The PDK used here is ASAP7 with modified .lib files: the timing, capacitance and power values were changed, while the .lef, .gds and wire RC files are unchanged. All results below are for the modified .lib, and differ from what the original PDK gives.

File: config.mk
export PLATFORM = asap7
export DESIGN_NAME = pwm_counter
export DESIGN_NICKNAME = d
export VERILOG_FILES = /design/src/rtl/pwm_pkg.sv /design/src/rtl/pwm_prescaler.sv /design/src/rtl/pwm_counter.sv
export SDC_FILE = /design/constraint.sdc
export NUM_CORES = 1
export LEC_CHECK = 0
export ABC_AREA = 1
export BC_NLDM_LIB_FILES = /design/modified/asap7sc7p5t_AO_RVT_FF_nldm_211120.lib /design/modified/asap7sc7p5t_INVBUF_RVT_FF_nldm_220122.lib /design/modified/asap7sc7p5t_OA_RVT_FF_nldm_211120.lib /design/modified/asap7sc7p5t_SIMPLE_RVT_FF_nldm_211120.lib /design/modified/asap7sc7p5t_SEQ_RVT_FF_nldm_220123.lib
export BUFFER_PORTS_ARGS = -buffer_cell BUFx3_ASAP7_75t_R
export CAP_MARGIN = 15
export CORE_MARGIN = 1
export CORE_UTILIZATION = 64
export CORNER = BC
export CTS_CLUSTER_SIZE = 20
export DETAILED_ROUTE_END_ITERATION = 7
export GPL_TIMING_DRIVEN = 0
export PLACE_DENSITY = 0.89
export SETUP_SLACK_MARGIN = 50.0
export SLEW_MARGIN = 10
export SYNTH_ARGS = -nofsm -noshare
export SYNTH_HDL_FRONTEND = slang
export SYNTH_SLANG_ARGS = --single-unit
export TNS_END_PERCENT = 50
File: constraint.sdc
# times in ps, capacitances in fF
create_clock -name clk -period 650 [get_ports clk]
set_input_delay 32.5 -clock clk [delete_from_list [all_inputs] [get_ports clk]]
set_output_delay 32.5 -clock clk [all_outputs]
set_load 1 [all_outputs]
File: src/rtl/pwm_pkg.sv
// pwm_pkg
// Shared definitions for the PWM peripheral: default counter and prescale
// widths and the counting-direction encoding. The register block imports
// this package as well, so both sides agree on field widths and on the
// meaning of the upnotdown bit.
package pwm_pkg;

    localparam int COUNTER_W  = 16;
    localparam int PRESCALE_W = 8;

    // Encoding matches the upnotdown bit of the register block directly.
    typedef enum logic {
        DIR_DOWN = 1'b0,
        DIR_UP   = 1'b1
    } counter_dir_e;

endpackage : pwm_pkg

File: src/rtl/pwm_prescaler.sv
// pwm_prescaler
// Clock divider for the PWM timebase. It produces a one-clock tick once
// every prescale+1 enabled clocks.
//
// Ports:
//   clk       in   peripheral clock, rising edge
//   rst       in   synchronous active-high reset
//   en        in   count enable; psc_cnt holds while low
//   clr       in   synchronous clear of psc_cnt (count_reset from the top)
//   prescale  in   divide value; tick every prescale+1 enabled clocks
//   tick      out  combinational, high on the enabled clock that advances
//                  the counter
module pwm_prescaler
    import pwm_pkg::*;
#(
    parameter int PRESCALE_W = pwm_pkg::PRESCALE_W
) (
    input  logic                  clk,
    input  logic                  rst,
    input  logic                  en,
    input  logic                  clr,
    input  logic [PRESCALE_W-1:0] prescale,
    output logic                  tick
);

    logic [PRESCALE_W-1:0] psc_cnt;

    // A >= compare, not ==, so that lowering prescale below the current
    // psc_cnt ticks on the next clock instead of running through 2^W.
    // Because psc_cnt only increments while it is below prescale, it never
    // exceeds the largest prescale value and cannot overflow.
    assign tick = en && (psc_cnt >= prescale);

    always_ff @(posedge clk) begin
        if (rst || clr) begin
            psc_cnt <= '0;
        end else if (en) begin
            if (tick) begin
                psc_cnt <= '0;
            end else begin
                psc_cnt <= psc_cnt + PRESCALE_W'(1);
            end
        end
    end

endmodule : pwm_prescaler

File: src/rtl/pwm_counter.sv
// pwm_counter
// Programmable up/down timebase for the PWM generator. It counts within
// 0..period at the rate set by the prescaler. It pulses cycle_end for one
// clock at each wrap so that the comparator stage can reload its compare
// values.
//
// Ports:
//   clk          in   peripheral clock, rising edge
//   rst          in   synchronous active-high reset
//   en           in   count enable (level)
//   count_reset  in   level; clears counter, prescaler and cycle_end
//   upnotdown    in   1 = count up, 0 = count down
//   period       in   terminal value, range is 0..period inclusive
//   prescale     in   counter advances once every prescale+1 clocks
//   counter_val  out  current count, registered
//   cycle_end    out  registered one-clock pulse, coincident with the
//                     wrapped counter value
module pwm_counter
    import pwm_pkg::*;
#(
    parameter int COUNTER_W  = pwm_pkg::COUNTER_W,
    parameter int PRESCALE_W = pwm_pkg::PRESCALE_W
) (
    input  logic                  clk,
    input  logic                  rst,
    input  logic                  en,
    input  logic                  count_reset,
    input  logic                  upnotdown,
    input  logic [COUNTER_W-1:0]  period,
    input  logic [PRESCALE_W-1:0] prescale,
    output logic [COUNTER_W-1:0]  counter_val,
    output logic                  cycle_end
);

    logic                 tick;
    counter_dir_e         dir;
    logic [COUNTER_W-1:0] next_val;
    logic                 wrap;

    assign dir = counter_dir_e'(upnotdown);

    pwm_prescaler #(
        .PRESCALE_W (PRESCALE_W)
    ) u_prescaler (
        .clk      (clk),
        .rst      (rst),
        .en       (en),
        .clr      (count_reset),
        .prescale (prescale),
        .tick     (tick)
    );

    // Next counter value for a tick. Wraps are driven only by period, and
    // the counter never passes through 2^W. A count left above a reduced
    // period snaps back into range: in up mode the >= compare wraps it to
    // 0 with a pulse. In down mode it is clamped to period without a
    // pulse, because it has not completed a cycle.
    always_comb begin
        next_val = counter_val;
        wrap     = 1'b0;
        if (dir == DIR_UP) begin
            if (counter_val >= period) begin
                next_val = '0;
                wrap     = 1'b1;
            end else begin
                next_val = counter_val + COUNTER_W'(1);
            end
        end else begin
            if (counter_val == '0) begin
                next_val = period;
                wrap     = 1'b1;
            end else if (counter_val > period) begin
                next_val = period;
            end else begin
                next_val = counter_val - COUNTER_W'(1);
            end
        end
    end

    // Resets take priority over a wrap on the same edge, so cycle_end stays
    // low in that case. The tick input already includes en.
    always_ff @(posedge clk) begin
        if (rst || count_reset) begin
            counter_val <= '0;
            cycle_end   <= 1'b0;
        end else if (tick) begin
            counter_val <= next_val;
            cycle_end   <= wrap;
        end else begin
            cycle_end   <= 1'b0;
        end
    end

endmodule : pwm_counter

File: asap7_excerpts/config.mk
# Excerpt of asap7/config.mk
# The design's config.mk overrides what is set with ?=.
export DONT_USE_CELLS          = *x1p*_ASAP7* *xp*_ASAP7*
export DONT_USE_CELLS          += SDF* ICG*
export PLACE_DENSITY ?= 0.60
export MIN_ROUTING_LAYER       ?= M2
export MIN_CLK_ROUTING_LAYER   ?= M4
export MAX_ROUTING_LAYER       ?= M7
File: asap7_excerpts/tech.lef
# Excerpt of asap7/lef/asap7_tech_1x_201209.lef
LAYER M1
  TYPE ROUTING ;
  DIRECTION VERTICAL ;
  PITCH 0.036 ;
  WIDTH 0.018 ;
END M1
LAYER M2
  TYPE ROUTING ;
  DIRECTION HORIZONTAL ;
  WIDTH 0.018 ;
  PITCH 0.045 0.036 ;
END M2
LAYER M3
  TYPE ROUTING ;
  DIRECTION VERTICAL ;
  PITCH 0.036 ;
  WIDTH 0.018 ;
END M3
LAYER M4
  TYPE ROUTING ;
  DIRECTION HORIZONTAL ;
  PITCH 0.048 ;
  WIDTH 0.024 ;
END M4
LAYER M5
  TYPE ROUTING ;
  DIRECTION VERTICAL ;
  PITCH 0.048 ;
  WIDTH 0.024 ;
END M5
LAYER M6
  TYPE ROUTING ;
  DIRECTION HORIZONTAL ;
  PITCH 0.064 ;
  WIDTH 0.032 ;
END M6
LAYER M7
  TYPE ROUTING ;
  DIRECTION VERTICAL ;
  PITCH 0.064 ;
  WIDTH 0.032 ;
  TYPE ROUTING ;
  DIRECTION VERTICAL ;
END M7
# Excerpt of asap7/lef/asap7sc7p5t_28_R_1x_220121a.lef
SITE asap7sc7p5t
  CLASS CORE ;
  SIZE 0.054 BY 0.270 ;
END asap7sc7p5t
File: asap7_excerpts/setRC.tcl
# Excerpt of asap7/setRC.tcl
# kohm/um and fF/um, for estimates until the routed wires are extracted.
set_layer_rc -layer M2 -resistance 4.62311E-02 -capacitance 1.84542E-01
set_layer_rc -layer M3 -resistance 3.63251E-02 -capacitance 1.53955E-01
set_layer_rc -layer M4 -resistance 2.03083E-02 -capacitance 1.89434E-01
set_layer_rc -layer M5 -resistance 1.93005E-02 -capacitance 1.71593E-01
set_layer_rc -layer M6 -resistance 1.18619E-02 -capacitance 1.76146E-01
set_layer_rc -layer M7 -resistance 1.25311E-02 -capacitance 1.47030E-01
set_wire_rc -signal -resistance 3.23151E-02 -capacitance 1.73323E-01
set_wire_rc -clock -resistance 5.13971E-02 -capacitance 1.44549E-01
File: asap7_excerpts/modified/cells.lib
/* Modified .lib (not the original ASAP7 values) */
/* Excerpt of the modified library that the flow read. Cells: for some kinds of gate, the type with
   the most instances after synthesis (run 1). It also covers part of the worst setup path after
   layout (run 1). Delay tables are given for some arcs of that path, cut to the rows and columns
   near its slews and loads. Further tables are examples, with their first few index points only.
   Units and nominal conditions, the same in each file, are given once. Everything else is left out.
   */
/* /design/modified/asap7sc7p5t_AO_RVT_FF_nldm_211120.lib (modified) */
library (asap7sc7p5t_AO_RVT_FF_nldm_211120) {
  delay_model : table_lookup;
  capacitive_load_unit (1,ff);
  leakage_power_unit : "1pW";
  time_unit : "1ps";
  voltage_unit : "1V";
  nom_voltage : 0.77;
  lu_table_template (delay_template_7x7_x1) {
    variable_1 : input_net_transition;
    variable_2 : total_output_net_capacitance;
  }
  power_lut_template (power_template_7x7_x1) {
    variable_1 : input_transition_time;
    variable_2 : total_output_net_capacitance;
  }
  cell (AOI21x1_ASAP7_75t_R) {
    area : 0.11664;
    leakage_power () {
      value : 89.6798;
    }
    pin (Y) {
      direction : output;
      function : "(!A1 * !B) + (!A2 * !B)";
      timing () {
        related_pin : "A2";
        timing_sense : negative_unate;
        timing_type : combinational;
        cell_rise (delay_template_7x7_x1) {
          index_1 ("10, 20, 40");
          index_2 ("0.72, 1.44, 2.88, 5.76");
          values ( \
            "8.86321, 10.7694, 14.5044, 21.8854", \
            "10.6903, 12.8928, 16.9305, 24.3844", \
            "13.3188, 15.9869, 20.6853, 29.0107" \
          );
        }
      }
      internal_power () {
        related_pin : "B";
        when : "(!A1 * !A2)";
        rise_power (power_template_7x7_x1) {
          index_1 ("5, 10, 20");
          index_2 ("0.36, 0.72");
          values ( \
            "0.35728, 0.36254", \
            "0.351267, 0.354186", \
            "0.355937, 0.356981" \
          );
        }
      }
    }
    pin (A1) {
      direction : input;
      capacitance : 1.2026;
    }
    pin (A2) {
      direction : input;
      capacitance : 1.05708;
    }
    pin (B) {
      direction : input;
      capacitance : 1.20437;
    }
  }
}
/* /design/modified/asap7sc7p5t_INVBUF_RVT_FF_nldm_220122.lib (modified) */
library (asap7sc7p5t_INVBUF_RVT_FF_nldm_211120) {
  lu_table_template (delay_template_7x7_x1) {
    variable_1 : input_net_transition;
    variable_2 : total_output_net_capacitance;
  }
  cell (BUFx2_ASAP7_75t_R) {
    area : 0.0729;
    leakage_power () {
      value : 100.025;
    }
    pin (Y) {
      direction : output;
      function : "A";
    }
    pin (A) {
      direction : input;
      capacitance : 0.530879;
    }
  }
  cell (BUFx6f_ASAP7_75t_R) {
    area : 0.1458;
    pin (Y) {
      direction : output;
      function : "A";
      timing () {
        related_pin : "A";
        timing_sense : positive_unate;
        timing_type : combinational;
        cell_fall (delay_template_7x7_x1) {
          index_1 ("5, 10, 20");
          index_2 ("11.52, 23.04, 46.08");
          values ( \
            "18.2784, 23.821, 34.3602", \
            "20.2293, 25.7607, 36.2987", \
            "23.7063, 29.2346, 39.8006" \
          );
        }
      }
    }
    pin (A) {
      direction : input;
      capacitance : 1.22651;
    }
  }
  cell (INVx1_ASAP7_75t_R) {
    area : 0.04374;
    leakage_power () {
      value : 37.5086;
    }
    pin (Y) {
      direction : output;
      function : "!A";
    }
    pin (A) {
      direction : input;
      capacitance : 0.683716;
    }
  }
  cell (INVx2_ASAP7_75t_R) {
    area : 0.05832;
    pin (Y) {
      direction : output;
      function : "!A";
      timing () {
        related_pin : "A";
        timing_sense : negative_unate;
        timing_type : combinational;
        cell_rise (delay_template_7x7_x1) {
          index_1 ("40, 80, 160");
          index_2 ("2.88, 5.76, 11.52");
          values ( \
            "25.2674, 35.7606, 51.2803", \
            "34.0775, 48.0519, 69.0492", \
            "46.3052, 65.2108, 93.5995" \
          );
        }
      }
    }
    pin (A) {
      direction : input;
      capacitance : 1.32045;
    }
  }
}
/* /design/modified/asap7sc7p5t_OA_RVT_FF_nldm_211120.lib (modified) */
library (asap7sc7p5t_OA_RVT_FF_nldm_211120) {
  lu_table_template (delay_template_7x7_x1) {
    variable_1 : input_net_transition;
    variable_2 : total_output_net_capacitance;
  }
  cell (OAI21x1_ASAP7_75t_R) {
    area : 0.11664;
    leakage_power () {
      value : 99.8163;
    }
    pin (Y) {
      direction : output;
      function : "(!A1 * !A2) + (!B)";
      timing () {
        related_pin : "A1";
        timing_sense : negative_unate;
        timing_type : combinational;
        cell_rise (delay_template_7x7_x1) {
          index_1 ("5, 10, 20");
          index_2 ("0.72, 1.44, 2.88");
          values ( \
            "9.75885, 12.2113, 16.9562", \
            "11.6858, 14.0997, 18.8591", \
            "14.9016, 17.8874, 22.9856" \
          );
        }
      }
    }
    pin (A1) {
      direction : input;
      capacitance : 1.20203;
    }
    pin (A2) {
      direction : input;
      capacitance : 1.04655;
    }
    pin (B) {
      direction : input;
      capacitance : 1.33752;
    }
  }
}
/* /design/modified/asap7sc7p5t_SIMPLE_RVT_FF_nldm_211120.lib (modified) */
library (asap7sc7p5t_SIMPLE_RVT_FF_nldm_250407) {
  lu_table_template (delay_template_7x7) {
    variable_1 : input_net_transition;
    variable_2 : total_output_net_capacitance;
  }
  power_lut_template (power_template_7x7) {
    variable_1 : input_transition_time;
    variable_2 : total_output_net_capacitance;
  }
  cell (AND2x2_ASAP7_75t_R) {
    area : 0.08748;
    cell_leakage_power : 137.998;
    leakage_power () {
      value : 137.998;
    }
    pin (Y) {
      direction : output;
      function : "(A * B)";
      timing () {
        related_pin : "A";
        timing_sense : positive_unate;
        timing_type : combinational;
        cell_rise (delay_template_7x7) {
          index_1 ("5, 10, 20");
          index_2 ("1.44, 2.88");
          values ( \
            "25.9478, 30.3909", \
            "27.6798, 32.1186", \
            "30.7707, 35.2331" \
          );
        }
      }
    }
    pin (A) {
      direction : input;
      capacitance : 0.588148;
    }
    pin (B) {
      direction : input;
      capacitance : 0.600091;
    }
  }
  cell (MAJx2_ASAP7_75t_R) {
    area : 0.13122;
    cell_leakage_power : 99.2873;
    leakage_power () {
      value : 99.2873;
    }
    pin (Y) {
      direction : output;
      function : "(A * B) + (A * C) + (B * C)";
      timing () {
        related_pin : "A";
        timing_sense : positive_unate;
        timing_type : combinational;
        cell_rise (delay_template_7x7) {
          index_1 ("5, 10");
          index_2 ("1.44, 2.88, 5.76");
          values ( \
            "19.4251, 22.4305, 27.5717", \
            "21.1134, 24.1141, 29.2428" \
          );
        }
      }
    }
    pin (A) {
      direction : input;
      capacitance : 0.620484;
    }
    pin (B) {
      direction : input;
      capacitance : 1.17566;
    }
    pin (C) {
      direction : input;
      capacitance : 1.01244;
    }
  }
  cell (NAND2x1_ASAP7_75t_R) {
    area : 0.08748;
    cell_leakage_power : 68.6414;
    leakage_power () {
      value : 68.6414;
    }
    pin (Y) {
      direction : output;
      function : "(!A) + (!B)";
    }
    pin (A) {
      direction : input;
      capacitance : 0.787655;
    }
    pin (B) {
      direction : input;
      capacitance : 0.788801;
    }
  }
  cell (NAND3x2_ASAP7_75t_R) {
    area : 0.2916;
    pin (Y) {
      direction : output;
      function : "(!A) + (!B) + (!C)";
      timing () {
        related_pin : "C";
        timing_sense : negative_unate;
        timing_type : combinational;
        cell_rise (delay_template_7x7) {
          index_1 ("10, 20, 40, 80");
          index_2 ("2.88, 5.76");
          values ( \
            "24.2139, 30.8925", \
            "29.8088, 36.5279", \
            "39.7139, 47.558", \
            "54.3086, 64.3021" \
          );
        }
      }
    }
    pin (A) {
      direction : input;
      capacitance : 2.1105;
    }
    pin (B) {
      direction : input;
      capacitance : 2.05929;
    }
    pin (C) {
      direction : input;
      capacitance : 1.91063;
    }
  }
  cell (NOR2x1_ASAP7_75t_R) {
    area : 0.08748;
    cell_leakage_power : 66.9744;
    leakage_power () {
      value : 66.9744;
    }
    pin (Y) {
      direction : output;
      function : "(!A * !B)";
      internal_power () {
        related_pin : "B";
        rise_power (power_template_7x7) {
          index_1 ("5, 10, 20");
          index_2 ("0.72, 1.44, 2.88");
          values ( \
            "0.460394, 0.471034, 0.479591", \
            "0.448564, 0.457388, 0.469016", \
            "0.446474, 0.450951, 0.458367" \
          );
        }
      }
    }
    pin (A) {
      direction : input;
      capacitance : 0.784397;
    }
    pin (B) {
      direction : input;
      capacitance : 0.795017;
    }
  }
  cell (NOR3x2_ASAP7_75t_R) {
    area : 0.2916;
    pin (Y) {
      direction : output;
      function : "(!A * !B * !C)";
      timing () {
        related_pin : "A";
        timing_sense : negative_unate;
        timing_type : combinational;
        cell_fall (delay_template_7x7) {
          index_1 ("40, 80, 160");
          index_2 ("2.88, 5.76, 11.52");
          values ( \
            "16.9423, 22.5515, 31.4621", \
            "21.7525, 29.0676, 40.685", \
            "28.5898, 38.0056, 53.2294" \
          );
        }
      }
    }
    pin (A) {
      direction : input;
      capacitance : 2.08834;
    }
    pin (B) {
      direction : input;
      capacitance : 2.04152;
    }
    pin (C) {
      direction : input;
      capacitance : 1.89495;
    }
  }
  cell (OR4x1_ASAP7_75t_R) {
    area : 0.10206;
    cell_leakage_power : 94.2403;
    leakage_power () {
      value : 94.2403;
    }
    pin (Y) {
      direction : output;
      function : "(A) + (B) + (C) + (D)";
      timing () {
        related_pin : "A";
        timing_sense : positive_unate;
        timing_type : combinational;
        cell_rise (delay_template_7x7) {
          index_1 ("5, 10, 20");
          index_2 ("0.72, 1.44");
          values ( \
            "12.385, 14.9422", \
            "14.1546, 16.7148", \
            "16.5939, 19.2052" \
          );
        }
      }
    }
    pin (A) {
      direction : input;
      capacitance : 0.551821;
    }
    pin (B) {
      direction : input;
      capacitance : 0.515462;
    }
    pin (C) {
      direction : input;
      capacitance : 0.514361;
    }
    pin (D) {
      direction : input;
      capacitance : 0.529572;
    }
  }
  cell (XOR2x2_ASAP7_75t_R) {
    area : 0.16038;
    cell_leakage_power : 111.981;
    leakage_power () {
      value : 111.981;
    }
    pin (Y) {
      direction : output;
      function : "(A * !B) + (!A * B)";
      timing () {
        related_pin : "A";
        timing_sense : non_unate;
        timing_type : combinational;
        cell_rise (delay_template_7x7) {
          index_1 ("5, 10, 20");
          index_2 ("1.44, 2.88");
          values ( \
            "29.1039, 32.3611", \
            "30.9526, 34.2151", \
            "34.1678, 37.433" \
          );
        }
      }
    }
    pin (A) {
      direction : input;
      capacitance : 0.766786;
    }
    pin (B) {
      direction : input;
      capacitance : 0.83294;
    }
  }
}
/* /design/modified/asap7sc7p5t_SEQ_RVT_FF_nldm_220123.lib (modified) */
library (asap7sc7p5t_SEQ_RVT_FF_nldm_220123) {
  lu_table_template (delay_template_7x7) {
    variable_1 : input_net_transition;
    variable_2 : total_output_net_capacitance;
  }
  power_lut_template (passive_power_template_7x1) {
    variable_1 : input_transition_time;
  }
  cell (DFFHQNx1_ASAP7_75t_R) {
    area : 0.2916;
    leakage_power () {
      value : 226.047;
    }
    pin (QN) {
      direction : output;
      function : "IQN";
      timing () {
        related_pin : "CLK";
        timing_sense : non_unate;
        timing_type : rising_edge;
        cell_fall (delay_template_7x7) {
          index_1 ("40, 80");
          index_2 ("2.88, 5.76, 11.52");
          values ( \
            "68.6202, 80.8494, 101.25", \
            "75.7558, 87.9958, 108.374" \
          );
        }
      }
    }
    pin (CLK) {
      direction : input;
      capacitance : 0.558551;
      internal_power () {
        when : "(!D * !QN)";
        fall_power (passive_power_template_7x1) {
          index_1 ("5, 10, 20");
          values ( \
            "0.627747, 0.62268, 0.61817" \
          );
        }
      }
    }
    pin (D) {
      direction : input;
      capacitance : 0.664844;
    }
    ff (IQN,IQNN) {
      clocked_on : "CLK";
      next_state : "!D";
    }
  }
}
# results with the modified .lib
== Word level (Yosys, flattened, before mapping) ==
Index checks and enable logic that the tools add are counted.

* Magnitude comparators: 3
* Muxes and demuxes: 8
* Reduce and logical (&&, ||, !) cells: 4
* $add $sub $neg: 3
* Bitwise operators: 1

{| class="wikitable"
|+ Operators by type and width
! cell !! count
|-
| two-way mux 16 bit || 4
|-
| adder 16 x 1 -> 16 bit (second input constant) || 1
|-
| >= comparator 16 bit || 1
|-
| greater-than comparator 16 bit || 1
|-
| logical NOT 16 bit || 1
|-
| subtractor 16 x 1 -> 16 bit (second input constant) || 1
|-
| adder 8 x 1 -> 8 bit (second input constant) || 1
|-
| >= comparator 8 bit || 1
|-
| two-way mux 8 bit || 1
|-
| two-way mux 1 bit || 3
|-
| OR reduction 2 bit || 1
|-
| logical AND 1 bit || 1
|-
| logical OR 1 bit || 1
|-
| inverter 1 bit || 1
|}

* Output and inout bits: 17
* Logic and storage cells: 22
* Input bits: 29
* Register bits: 25

== Longest topological paths before layout ==
Gate-level depths: netlist (run 1).

* Depth after elaboration: 4
* Gate-level depth with buffers: 14

== Hierarchy ==
Synthesis (run 1) repeated with hierarchy kept, for this count alone.

* Cell total of the unflattened synthesis: 398
* Area, all modules: 44.965 µm²

{| class="wikitable"
|+ Modules (own cells, without submodules)
! module !! area an instance (µm²) !! times used !! cells each
|-
| pwm_counter || 35.225 || 1 || 317
|-
| pwm_prescaler || 9.739 || 1 || 81
|}

== Worst setup path after synthesis (run 1) ==
No wires, ideal clock.

* Path kind: reg2reg
* From: register counter_val[2]
* To: register counter_val[13]
* Stages on the path, launching flop included: 11
* Required time: 628.9 ps
* Setup time: 21.1 ps
* Path slack: 345.8 ps
* Arrival: 283.0 ps
* Cell sequence: DFFHQNx1 > INVx4 > NAND2x1 > NOR2x2 > NAND2x1 > INVx2 > NAND2x1 > XOR2x2 > AO21x1 > AOI21x1 > NOR2x1

* Word-level cells in the longest chain between the ends: 4

{| class="wikitable"
|+ Ends and longest elaborated chain
! what !! line !! text
|-
| start: declaration || pwm_counter.sv:31 || <nowiki>output logic [COUNTER_W-1:0] counter_val,</nowiki>
|-
| start signal: assignment || pwm_counter.sv:87 || <nowiki>counter_val <= next_val;</nowiki>
|-
| subtractor 16 x 1 -> 16 bit or greater-than comparator 16 bit (tied branches) || pwm_counter.sv:75, pwm_counter.sv:72 ||
|-
| two-way mux 16 bit || pwm_counter.sv:72 || <nowiki>end else if (counter_val > period) begin</nowiki>
|-
| two-way mux 16 bit || pwm_counter.sv:69 || <nowiki>if (counter_val == '0) begin</nowiki>
|-
| two-way mux 16 bit (*) || pwm_counter.sv:61 || <nowiki>if (dir == DIR_UP) begin</nowiki>
|}

Mark *: on every way between the ends. The rest lies on a longest branch, timed or not.
A chain may end at the register's enable or synchronous reset.

== Worst setup path after layout (run 1) ==
* From: register counter_val[6]
* To: register counter_val[3]

* Word-level cells in the longest chain between the ends: 4

{| class="wikitable"
|+ Ends and longest elaborated chain
! what !! line
|-
| greater-than comparator 16 bit || pwm_counter.sv:72
|-
| two-way mux 16 bit || pwm_counter.sv:72
|-
| two-way mux 16 bit || pwm_counter.sv:69
|-
| two-way mux 16 bit (*) || pwm_counter.sv:61
|}

Marks and branches as above.

== Cells and area after synthesis (run 1), for the excerpt's cell types ==
{| class="wikitable"
|+ Instances and area
! cell !! count !! area (µm²)
|-
| NOR2x1 || 85 || 7.436
|-
| AOI21x1 || 46 || 5.365
|-
| INVx1 || 37 || 1.618
|-
| NAND2x1 || 30 || 2.624
|-
| DFFHQNx1 || 25 || 7.290
|-
| XOR2x2 || 24 || 3.849
|-
| BUFx2 || 10 || 0.729
|-
| INVx2 || 10 || 0.583
|-
| OAI21x1 || 9 || 1.050
|-
| BUFx6f || 4 || 0.583
|-
| OR4x1 || 4 || 0.408
|-
| NOR3x2 || 2 || 0.583
|-
| AND2x2 || 2 || 0.175
|-
| NAND3x2 || 1 || 0.292
|-
| MAJx2 || 1 || 0.131
|-
| other types (20) || 88 || 9.973
|-
| all cells || 378 || 42.690
|}

== Cell delays on the worst setup path of the routed design (run 1) ==
Loads are pin plus wire capacitance. Wire resistance can move a delay away from a plain table lookup.

* Path kind: reg2reg
* Launch clock arrival: 45.5 ps

{| class="wikitable"
|+ Arcs
! cell !! timing arc !! edges !! wire delay to the input (ps) !! input transition (ps) !! fanout !! load capacitance (fF) !! arc delay (ps)
|-
| DFFHQNx1 || CLK->QN || rise->fall || 0.0 || 44.1 || 5 || 4.53 || 76.1
|-
| INVx2 || A->Y || fall->rise || 0.6 || 47.3 || 5 || 4.77 || 33.9
|-
| NOR2x1 || B->Y || rise->fall || 0.5 || 44.5 || 1 || 1.92 || 17.7
|-
| NAND3x2 || C->Y || fall->rise || 0.2 || 21.2 || 4 || 4.81 || 34.8
|-
| NOR3x2 || A->Y || rise->fall || 0.6 || 42.9 || 3 || 3.55 || 18.5
|-
| NAND2x2 || B->Y || fall->rise || 0.3 || 23.2 || 4 || 4.83 || 27.1
|-
| NOR2x2 || B->Y || rise->fall || 1.0 || 37.1 || 3 || 3.37 || 15.8
|-
| AOI21x1 || A2->Y || fall->rise || 0.2 || 18.4 || 3 || 2.70 || 16.0
|-
| INVx2 || A->Y || rise->fall || 0.2 || 24.6 || 2 || 2.17 || 15.1
|-
| BUFx6f || A->Y || fall->fall || 0.1 || 18.9 || 10 || 11.83 || 22.8
|-
| NAND2x1 || B->Y || fall->rise || 1.7 || 17.2 || 1 || 1.17 || 18.1
|-
| AOI21x1 || A2->Y || rise->fall || 0.1 || 23.2 || 1 || 0.92 || 9.1
|-
| NOR2x1 || B->Y || fall->rise || 0.1 || 11.3 || 1 || 0.86 || 8.4
|}

* Arrival: 364.4 ps
* Required time: 685.9 ps
* Path slack: 321.5 ps

# results with the modified .lib
==> metrics.md, run 1 <==
| Metric | Value |
|---|---|
| Vias in the first global route | approximately 3,000 |
| Residual DRC count | 0 |
| Clock Latency Late Sink | roughly 46 ps |
| Crit end category | flop |
| Leakage | ~38 nW |
| Cell Pwr Density | approximately 2100 mW/mm^2 |
| M2 WL | ~280 um |
| # setup viols final | 0 |
| F_max | about 3000 MHz |
| Clock Power Share | 27.0% |
| Detail Route Antenna Nets | 0 |
| Final period util | a little over 50% |
| I/O pin total | 46 |
| Tot GR Track Use | under 10% |
| Ratio of cells with drive above 1 in the final layout | about a third |
| Detail Route M3 WL | roughly 390 um |
| CTS tree | built |
| Asr flop ratio synth | 0% |
| CTS max path bufs | 2 |
| CP Data Required Time | 686 ps |
| 1st-pass router iterations | 3 |
| Post-synthesis net count | between 400 and 500 |
| Worst slack, placed | between 300 and 400 ps |
| P_int | 68.81 uW |
| Crit path max fanout | 10 |
| PostCTS Resize Cnt | 0 |
| Max Cap Viol | 0 |
| Post-route cell area | 48.74 um^2 |
| Sink Count | 25 |
| Iteration-0 DRC Markers | 26 |
| DP Area | 48.23 um^2 |
| Syn Area/Cell | ~0.11 um^2 |
| Die Area | about 100 um^2 |
| Via count of the routed design | about 3,000 |
| CP delay by family, top | simple AND/OR/NAND/NOR gates |
| Final Instance Count excl. Fillers | between 400 and 500 |
| Post-CTS Setup Inserts | 0 |
| Most used DFF post-synth | DFFHQNx1 |
| Register area share after synthesis | between 15 and 20% |
| Slew HR | slightly above 70% |
| Synth area leader | NOR2x1 |
| Max stage delay on crit path | around 76 ps |
| Startpoint types | flop |
| Die Ht | roughly 10 um |
| H-tree lvl count | 1 |
| Synth cell types | 35 |
| Fin crit period | roughly 330 ps |
| Worst reg2reg path startpoint | counter_val[6]$_SDFFE_PP0P_ |
| Worst EP arrival | 364 ps |
| RSZ-0062 raised after global routing | false |
| Cell Chain, Critical Path | INVx2 -> NOR2x1 -> NAND3x2 -> NOR3x2 -> NAND2x2 -> NOR2x2 -> AOI21x1 -> INVx2 -> BUFx6f -> NAND2x1 -> AOI21x1 -> NOR2x1 |
| Synthesized instance count | around 380 |
| Critical path class | flop to flop |
| Status | complete, no violations |
| Largest net degree at the start of global routing | 15 |
| Mapped Area | 42.69 um^2 |
| Clk root buf | BUFx2 |
| Yosys reg bits | 25 |
| Layout area overhead | 14.17% |
| Std-Cell Rows | 29 |
| # port buffers | 44 |
| PnR worst setup slack | between 300 and 400 ps |
| RD Place Congestion | roughly 0.57 |
| Detailed Place HPWL | 624 um |
| # nets final | 459 |
| Critical path depth | 12 |
| Reg2Reg Depth | 12 |
| Synth warnings | 1 |
| CP startpoint | counter_val[6]$_SDFFE_PP0P_ |
| Reg clk slew, reported paths | about 44 ps |
| Switching power | 34.19 uW |
| Starting density of the core | 67.31% |
| Final Max Slew Viols | 0 |
| Sum Neg Setup Slack | 0 ps |
| Yosys top cell area share | between 15 and 20% |
| Post-DR vias/cell | roughly 6.2 |
| WL M4 | slightly above 60 um |
| Die width | between 10 and 15 um |
| First-pass GRT wire length | 1289 um |
| Total wire length | about 760 um |
| Worst setup path end | counter_val[3]$_SDFFE_PP0P_ |
| Share of power burned in registers | a little under 50% |
| CP max stage cell | DFFHQNx1 |
| Logic pwr share | about a quarter |
| GR Overflow Total | 0 |
| Final Hold Viols | 0 |
| R2R Path End | counter_val[3]$_SDFFE_PP0P_ |
| WP buf/inv | 3 |
| Fillers | ~360 |
| Placed insts | 480 |
| Dominant cells by area after synthesis | NOR2x1 (17%), DFFHQNx1 (17%), AOI21x1 (13%) |
| Max IR drop VDD | between 1000 and 1500 uV |
| Sw frac | around a third |
| R2R setup slack | ~320 ps |
| Core area | about 63 um^2 |
| Worst Hold Class | primary input to flop |
| Cts bufs inserted | 3 |
| Post-DR wirelength/cell | around 1.6 um |
| Actual slew at the worst max-slew pin | 92.57 ps |
| # diodes | 0 |
| Clock Skew | around 5.6 ps |
-- power groups by stage --
stage          logic [mW]  registers [mW]  clock network [mW]
6_report           0.0251          0.0502              0.0278
3_5_place_dp       0.0248          0.0520                   0
3_3_place_gp       0.0245          0.0520                   0
5_1_grt            0.0262          0.0502              0.0292
2_1_floorplan      0.0171          0.0520                   0
4_1_cts            0.0251          0.0502              0.0278
-- final cells by class --
type	count	area [um^2]	share of cell area [%]
buffer	22	2.129	4.367
inverter	51	2.581	5.295
sequential	25	7.290	14.96
tap	58	1.691	3.470
clock buffer	3	0.2187	0.4487
clock inverter	1	0.07290	0.1496
multi-input combinational	280	30.69	62.97
timing repair buffer	47	4.068	8.346
-- metrics by stage --
stage               util, %  hold WS (ps)  total power [mW]
floorplan                 -         30.59           0.06902
global placement      76.05         47.64           0.07648
detailed placement    76.05         48.81           0.07678
CTS                   76.85         7.511            0.1031
global route          76.85         8.118            0.1056
finish                76.85         8.804            0.1030
-- sequential cells by signal, summed over array words and instances, names as in the netlist --
register	cells
u_prescaler.psc_cnt	8
cycle_end	1
counter_val	16
-- synth_stat cells, types with 4 or more instances --
library cell and number:
AO21x1 35, AOI21x1 46, BUFx2 10, BUFx6f 4, DFFHQNx1 25, INVx1 37, INVx2 10, NAND2x1 30
NOR2x1 85, OA21x2 4, OAI21x1 9, OR2x2 4, OR4x1 4, XNOR2x2 14, XOR2x2 24
-- cells in the final DEF, fill, tap and decap left out, types with 14 or more instances in the layout --
| cell | Yosys | layout |
|---|---|---|
| NOR2x1 | 85 | 85 |
| XNOR2x2 | 14 | 14 |
| BUFx2 | 10 | 16 |
| AOI21x1 | 46 | 46 |
| AO21x1 | 35 | 35 |
| INVx1 | 37 | 37 |
| DFFHQNx1 | 25 | 25 |
| XOR2x2 | 24 | 24 |
| BUFx3 | 3 | 47 |
| NAND2x1 | 30 | 30 |
-- cells by family after synthesis --
| group | synth area share (%) |
|---|---|
| AOI/OAI and AO/OA | 25.99 |
| adders and majority gates | 0.3074 |
| xor gates and xnor gates | 14.28 |
| buffers and inverters | 11.03 |
| and+or+nand+nor | 31.32 |
| DFF | 17.08 |
-- worst min path at each step --
stage,endpoint,cells past startpoint,from,slack (ps)
2_1_floorplan,u_prescaler.psc_cnt[5]$_SDFFE_PP0P_,1,en,31
3_3_place_gp,u_prescaler.psc_cnt[4]$_SDFFE_PP0P_,2,en,48
3_5_place_dp,u_prescaler.psc_cnt[4]$_SDFFE_PP0P_,2,en,49
4_1_cts,counter_val[14]$_SDFFE_PP0P_,4,count_reset,8
5_1_grt,counter_val[14]$_SDFFE_PP0P_,4,count_reset,8
6_report,counter_val[14]$_SDFFE_PP0P_,4,count_reset,9
-- tightest hold or removal path, stage by stage --
cell	delay [ps]
BUFx3	12
NOR2x1	11
OAI21x1	9
NOR2x1	9
-- metal layers --
metal	up-vias	track usage [%]	share of wire [%]
M5	0	2.099	3.0
M1	1290	-	-
M6	0	0	0
M3	135	20.93	51
M7	-	0	0
M2	1581	21.05	37
M4	28	1.934	8.1
-- repair_timing --
action | 4_1_cts | 5_1_grt
hold buffers | 3 | 0
endpoints found under the setup margin | 0 | 0
hold endpoints to repair | 3 | 0
No activity file was read; power rests on OpenSTA's default activity.
==> run 2: changes to the inputs <==
--- a/config.mk
+++ b/config.mk
@@ -10,12 +10,12 @@
 export BUFFER_PORTS_ARGS = -buffer_cell BUFx3_ASAP7_75t_R
 export CAP_MARGIN = 15
 export CORE_MARGIN = 1
-export CORE_UTILIZATION = 64
+export CORE_UTILIZATION = 53
 export CORNER = BC
 export CTS_CLUSTER_SIZE = 20
 export DETAILED_ROUTE_END_ITERATION = 7
 export GPL_TIMING_DRIVEN = 0
-export PLACE_DENSITY = 0.89
+export PLACE_DENSITY = 0.79
 export SETUP_SLACK_MARGIN = 50.0
 export SLEW_MARGIN = 10
 export SYNTH_ARGS = -nofsm -noshare
==> constraint.sdc (replaced) <==
# times in ps, capacitances in fF
create_clock -name clk -period 302 [get_ports clk]
set_input_delay 15.1 -clock clk [delete_from_list [all_inputs] [get_ports clk]]
set_output_delay 15.1 -clock clk [all_outputs]
set_load 1 [all_outputs]
# results with the modified .lib
==> run 2 against run 1 <==
Against the previous run:
- critical path depth grew 2
- total power grew 120%
- worst setup slack lost 320 ps
- critical endpoint is now counter_val[6]$_SDFFE_PP0P_
- maximum frequency grew 8.8%
- largest power group unchanged
- register-to-register slack lost 320 ps
==> metrics.md, run 2 (synthesis gave the netlist of run 1 again) <==
| Metric | Value |
|---|---|
| Worst Hold Class | primary input to flop |
| Die Ht | 10.97 um (+7.9%) |
| Slew HR | 79.91% (+8.8 points) |
| Cts bufs inserted | 3 (unchanged) |
| Crit end category | flop |
| Die Area | 120.4 um^2 (+17%) |
| I/O pin total | 46 (unchanged) |
| CP Data Required Time | 334 ps (-352 ps) |
| Actual slew at the worst max-slew pin | 64.30 ps (-28.27 ps) |
| Total wire length | 823 um (+8.9%) |
| First-pass GRT wire length | 1390 um (+7.8%) |
| Final Max Slew Viols | 0 (unchanged) |
| Crit path max fanout | 5 (-5) |
| CTS tree | built |
| F_max | 3313 MHz (+8.8%) |
| Iteration-0 DRC Markers | 43 (+65%) |
| H-tree lvl count | 1 (unchanged) |
| Die width | 10.97 um (+7.9%) |
| Residual DRC count | 0 (unchanged) |
| Detail Route Antenna Nets | 0 (unchanged) |
| Critical path class | flop to flop |
| Biggest registers after layout | counter_val (16), u_prescaler.psc_cnt (8), cycle_end (1) |
| Clock Skew | 3.962 ps (-1.657 ps) |
| Leakage | 44.16 nW (+16%) |
| Final period util | 99.95% (+49 points) |
| GR Overflow Total | 0 (unchanged) |
| # setup viols final | 0 (unchanged) |
| Detailed Place HPWL | 620.9 um (-0.50%) |
| Largest net degree at the start of global routing | 14 (-1) |
| RD Place Congestion | 0.5427 (-4.3%) |
| Most frequent cells in the layout | NOR2x1 (82), BUFx3 (71), AOI21x1 (46) |
| Commonest non-fill, non-tap cell in the layout | NOR2x1 |
| Ratio of cells with drive above 1 in the final layout | 43.10% (+8.8 points) |
| Post-DR vias/cell | 6.112 (-1.9%) |
| Std-Cell Rows | 32 (+10%) |
| Max Cap Viol | 0 (unchanged) |
| Starting density of the core | 55.45% (-12 points) |
| Status | complete, no violations |
| Sink Count | 25 (unchanged) |
| Post-DR wirelength/cell | 1.559 um (+0.41%) |
| Number of flip-flops in the largest register | 16 (unchanged) |
| Core area | 76.98 um^2 (+21%) |
| Reg clk slew, reported paths | 39 ps (-5 ps) |
| Startpoint types | flop |
| Worst EP arrival | 334 ps (-31 ps) |
| Clk root buf | BUFx2 |
| Max IR drop VDD | 2374 uV (+70%) |
| Post-route cell area | 53.10 um^2 (+8.9%) |
| Clock Latency Late Sink | 44 ps (-2 ps) |
| # nets final | 494 (+7.6%) |
| Via count of the routed design | 3,227 (+6.4%) |
| Layout area overhead | 24.39% |
| DP Area | 48.46 um^2 (+0.48%) |
| Vias in the first global route | 3,188 (+5.3%) |
| CTS max path bufs | 2 (unchanged) |
| # port buffers | 44 (unchanged) |
| Cell Pwr Density | 4321 mW/mm^2 (+100%) |
| Tot GR Track Use | 8.643% (-0.93 points) |
| Largest Register | counter_val |
| RSZ-0062 raised after global routing | true |
| Final Hold Viols | 0 (unchanged) |
| Fin crit period | 301.8 ps (-26.71 ps) |
| 1st-pass router iterations | 3 (unchanged) |
| # diodes | 0 (unchanged) |
| Finished Core Util | 68.98% (-7.9 points) |
==> run 2: cell types whose count changed in the layout (fill, tap and decap cells not counted), sizes merged <==
cell  before  now
BUF       72  108
INV       52   51
==> run 2: repair_timing <==
item	in CTS	in global routing
pin swaps	8	11
hold buffers	14	0
resized for setup	24	7
cloned	1	0
setup endpoints to repair	25	25
endpoints found under the hold margin	14	0
setup buffers	22	1
==> run 2: metal layers <==
metal	global-route usage, %	wire, um	up-vias
M1	-	-	1359
M2	19.56	321	1700
M3	17.71	403	141
M4	2.445	68	27
M5	1.989	28	0
M6	0	0	0
M7	0	0	-
==> run 2: path summary, 6_finish.rpt <==
check | start | endpoint | slack [ps] | cells past startpoint
min reg2reg | u_prescaler.psc_cnt[5]$_SDFFE_PP0P_ | u_prescaler.psc_cnt[5]$_SDFFE_PP0P_ | 73 | 2
max reg2reg | counter_val[2]$_SDFFE_PP0P_ | counter_val[6]$_SDFFE_PP0P_ | 0.2 | 14
max | counter_val[2]$_SDFFE_PP0P_ | counter_val[6]$_SDFFE_PP0P_ | 0.2 | 14
min | period[9] | counter_val[9]$_SDFFE_PP0P_ | 3 | 5
==> run 2: per-stage QoR <==
step / hold WS [ps] / worst slack (ps) / total power, mW / TNS (ps) / instances
after floorplan: 13.19 / 1.813 / 0.1485 / 0 / 378
after global placement: 30.84 / -23.60 / 0.1648 / -272.9 / 486
after detailed placement: 31.63 / -25.33 / 0.1652 / -302.1 / 486
after CTS: 1.580 / 4.053 / 0.2301 / 0 / 527
after global routing: 0.7778 / -8.616 / 0.2370 / -36.14 / 528
final: 2.572 / 0.1585 / 0.2295 / 0 / 528
==> run 2: power by group <==
part | internal [mW] | total, mW | leakage (nW) | switching (mW)
registers | 0.107 | 0.108 | 6.25 | 0.000547
clock network | 0.0187 | 0.0607 | 0.238 | 0.0420
logic | 0.0308 | 0.0609 | 37.7 | 0.0300
total | 0.157 | 0.229 | 44.2 | 0.0726
==> run 2: critical path, stage by stage, from the launching register on <==
cell	delay, ps
DFFHQNx1	73
BUFx3	23
XNOR2x2	32
NOR2x2	10
INVx2	9
NOR3x1	10
NAND2x1	14
NOR2x1	12
NOR2x2	11
AOI21x1	16
INVx2	20
BUFx6f	22
NAND2x2	15
AOI21x1	9
NOR2x1	9
==> run 2: area by class of cell <==
cell class,instances,area (um^2)
Multi-Input combinational cell,280,31.57
Buffer,22,2.333
Tap cell,64,1.866
Inverter,51,2.624
Sequential cell,25,7.305
Timing Repair Buffer,82,7.086
Clock buffer,4,0.3208
Fill cell,423,23.88
==> run 3: changes to the inputs <==
--- a/config.mk
+++ b/config.mk
@@ -10,12 +10,12 @@
 export BUFFER_PORTS_ARGS = -buffer_cell BUFx3_ASAP7_75t_R
 export CAP_MARGIN = 15
 export CORE_MARGIN = 1
-export CORE_UTILIZATION = 53
+export CORE_UTILIZATION = 59
 export CORNER = BC
 export CTS_CLUSTER_SIZE = 20
 export DETAILED_ROUTE_END_ITERATION = 7
 export GPL_TIMING_DRIVEN = 0
-export PLACE_DENSITY = 0.79
+export PLACE_DENSITY = 0.83
 export SETUP_SLACK_MARGIN = 50.0
 export SLEW_MARGIN = 10
 export SYNTH_ARGS = -nofsm -noshare
==> constraint.sdc (replaced) <==
# times in ps, capacitances in fF
create_clock -name clk -period 300 [get_ports clk]
set_input_delay 15 -clock clk [delete_from_list [all_inputs] [get_ports clk]]
set_output_delay 15 -clock clk [all_outputs]
set_load 1 [all_outputs]
# results with the modified .lib
==> run 3 against run 2 <==
Against the previous run:
- the flow now finishes with violations (hold timing)
- maximum frequency is 1.6% higher
- clock-buffer cell count stayed put
- worst hold slack worse by 2.6 ps
- critical path depth stayed put
- largest cell class unchanged
==> metrics.md, run 3 (synthesis gave the netlist of run 1 again) <==
| Metric | Value |
|---|---|
| Post-DR wirelength/cell | 1.603 um (+2.8%) |
| Reg clk slew, reported paths | 40 ps (about the same) |
| I/O pin total | 46 (unchanged) |
| Largest Register | counter_val |
| Core area | 70.96 um^2 (-7.8%) |
| CP Data Required Time | 336 ps (+2 ps) |
| Final Max Slew Viols | 0 (unchanged) |
| CP delay by family, top | simple AND/OR/NAND/NOR gates |
| Cell Chain, Critical Path | BUFx3 -> XNOR2x2 -> NOR2x2 -> INVx2 -> NOR3x1 -> NAND2x1 -> NOR2x1 -> NOR2x2 -> AOI21x1 -> INVx2 -> BUFx6f -> NAND2x2 -> AOI21x1 -> NOR2x1 |
| H-tree lvl count | 1 (unchanged) |
| # diodes | 0 (unchanged) |
| # nets final | 499 (+1.0%) |
| # setup viols final | 0 (unchanged) |
| Cell Pwr Density | 4312 mW/mm^2 (-0.21%) |
| Sum Neg Setup Slack | 0 ps (unchanged) |
| Multi-input logic area | 31.62 um^2 (+0.18%) |
| Fillers | 389 (-8.0%) |
| GR Overflow Total | 0 (unchanged) |
| Final Hold Viols | 1 (+1) |
| Detail Route Antenna Nets | 0 (unchanged) |
| CTS max path bufs | 2 (unchanged) |
| Layout area overhead | 25.41% |
| Hold Startpoint | period[1] |
| Violated checks | hold timing |
| Die Ht | 10.51 um (-4.3%) |
| Final hold slack | -0.01864 ps (-2.591 ps) |
| Slew HR | 71.36% (-8.5 points) |
| Most frequent cells in the layout | NOR2x1 (82), BUFx3 (77), AOI21x1 (46) |
| # port buffers | 44 (unchanged) |
| Die width | 10.51 um (-4.3%) |
| Ratio of cells with drive above 1 in the final layout | 43.92% (+0.82 points) |
| Tot GR Track Use | 9.930% (+1.3 points) |
| Max IR drop VDD | 1793 uV (-24%) |
| Final period util | 99.05% (-0.89 points) |
| Detailed Place HPWL | 625.3 um (+0.71%) |
| Cts bufs inserted | 3 (unchanged) |
| Post-DR vias/cell | 6.266 (+2.5%) |
| Commonest non-fill, non-tap cell in the layout | NOR2x1 |
| Worst EP arrival | 333 ps (about the same) |
| CP startpoint | counter_val[2]$_SDFFE_PP0P_ |
| DP Area | 48.41 um^2 (-0.12%) |
| Largest net degree at the start of global routing | 14 (unchanged) |
| CTS tree | built |
| Post-route cell area | 53.54 um^2 (+0.82%) |
| F_max | 3365 MHz (+1.6%) |
| Sink Count | 25 (unchanged) |
| RSZ-0062 raised after global routing | true |
| Total wire length | 851 um (+3.4%) |
| Clk root buf | BUFx2 |
| Iteration-0 DRC Markers | 57 (+33%) |
| RD Place Congestion | 0.5367 (-1.1%) |
| Die Area | 110.4 um^2 (-8.3%) |
| Residual DRC count | 0 (unchanged) |
| Total power | 230.9 uW (+0.62%) |
| Crit path max fanout | 5 (unchanged) |
| PnR worst setup slack | 2.838 ps (+2.680 ps) |
| Worst reg2reg path startpoint | counter_val[2]$_SDFFE_PP0P_ |
| Max stage delay on crit path | 73 ps (about the same) |
| Fin crit period | 297.2 ps (-4.680 ps) |
| CP max stage cell | DFFHQNx2 |
| Starting density of the core | 60.16% (+4.7 points) |
| Actual slew at the worst max-slew pin | 91.64 ps (+27.34 ps) |
| Leakage | 45.33 nW (+2.7%) |
| Clock Latency Late Sink | 45 ps (about the same) |
| Clock Skew | 4.243 ps (+0.2817 ps) |
| WP buf/inv | 4 (unchanged) |
| Sequential cell area | 7.319 um^2 (+0.20%) |
| Max Cap Viol | 0 (unchanged) |
| Number of flip-flops in the largest register | 16 (unchanged) |
| First-pass GRT wire length | 1432 um (+3.0%) |
| Status | finished with violations |
| Worst slack, placed | -24.50 ps (+0.8279 ps) |
| Critical path class | flop to flop |
| Worst Hold Class | primary input to flop |
| 1st-pass router iterations | 3 (unchanged) |
| Via count of the routed design | 3,327 (+3.1%) |
| Std-Cell Rows | 31 (-3.1%) |
| Vias in the first global route | 3,353 (+5.2%) |
| Biggest registers after layout | counter_val (16), u_prescaler.psc_cnt (8), cycle_end (1) |
| Crit end category | flop |
| Startpoint types | flop |
-- run 3: cell count changes in the layout (fill, tap and decap cells not counted), sizes merged --
cell and change:
BUF +5
-- run 3: worst paths after layout --
path / cells past startpoint / endpoint / slack (ps)
max: 14 / counter_val[6]$_SDFFE_PP0P_ / 3
min: 5 / counter_val[1]$_SDFFE_PP0P_ / -0.02
max reg2reg: 14 / counter_val[6]$_SDFFE_PP0P_ / 3
min reg2reg: 2 / u_prescaler.psc_cnt[5]$_SDFFE_PP0P_ / 73
-- run 3: layer usage --
layer / wire length (um) / track usage (%)
M7: 0 / 0
M6: 0 / 0
M5: 35 / 3.136
M4: 65 / 2.278
M3: 431 / 21.32
M2: 318 / 21.10
-- run 3: what timing repair did --
| action | 4_1_cts | 5_1_grt |
|---|---|---|
| pin swaps | 10 | 6 |
| setup buffers | 28 | 1 |
| gates cloned | 1 | 0 |
| endpoints found under the hold margin | 12 | 0 |
| hold buffers | 13 | 0 |
| endpoints found under the setup margin | 25 | 25 |
| gates resized for setup | 29 | 2 |
-- run 3: through the flow --
stage / std cells / util [%]
floorplan: 378 / -
global placement: 484 / 68.21
detailed placement: 484 / 68.21
CTS: 530 / 75.20
global route: 531 / 75.45
finish: 531 / 75.45
-- run 3: cell type report --
type	count	area share, %
clock buffers	4	0.5991
flip-flops and latches	25	13.67
plain buffers	22	4.357
inverters	51	4.902
well taps	62	3.377
multi-input cells	280	59.07
repair buffers	87	14.03
-- run 3: worst register-to-register path: stages (launching register included) --
cell,delay (ps)
DFFHQNx2,73
BUFx3,21
XNOR2x2,32
NOR2x2,10
INVx2,10
NOR3x1,10
NAND2x1,14
NOR2x1,12
NOR2x2,11
AOI21x1,16
INVx2,20
BUFx6f,23
NAND2x2,18
AOI21x1,9
NOR2x1,8
-- run 3: where the power goes --
group / switching, mW / internal (mW) / total (mW)
Combinational: 0.0303 / 0.0304 / 0.0608
Sequential: 0.000518 / 0.108 / 0.109
Clock: 0.0427 / 0.0189 / 0.0615
Total: 0.0735 / 0.157 / 0.231
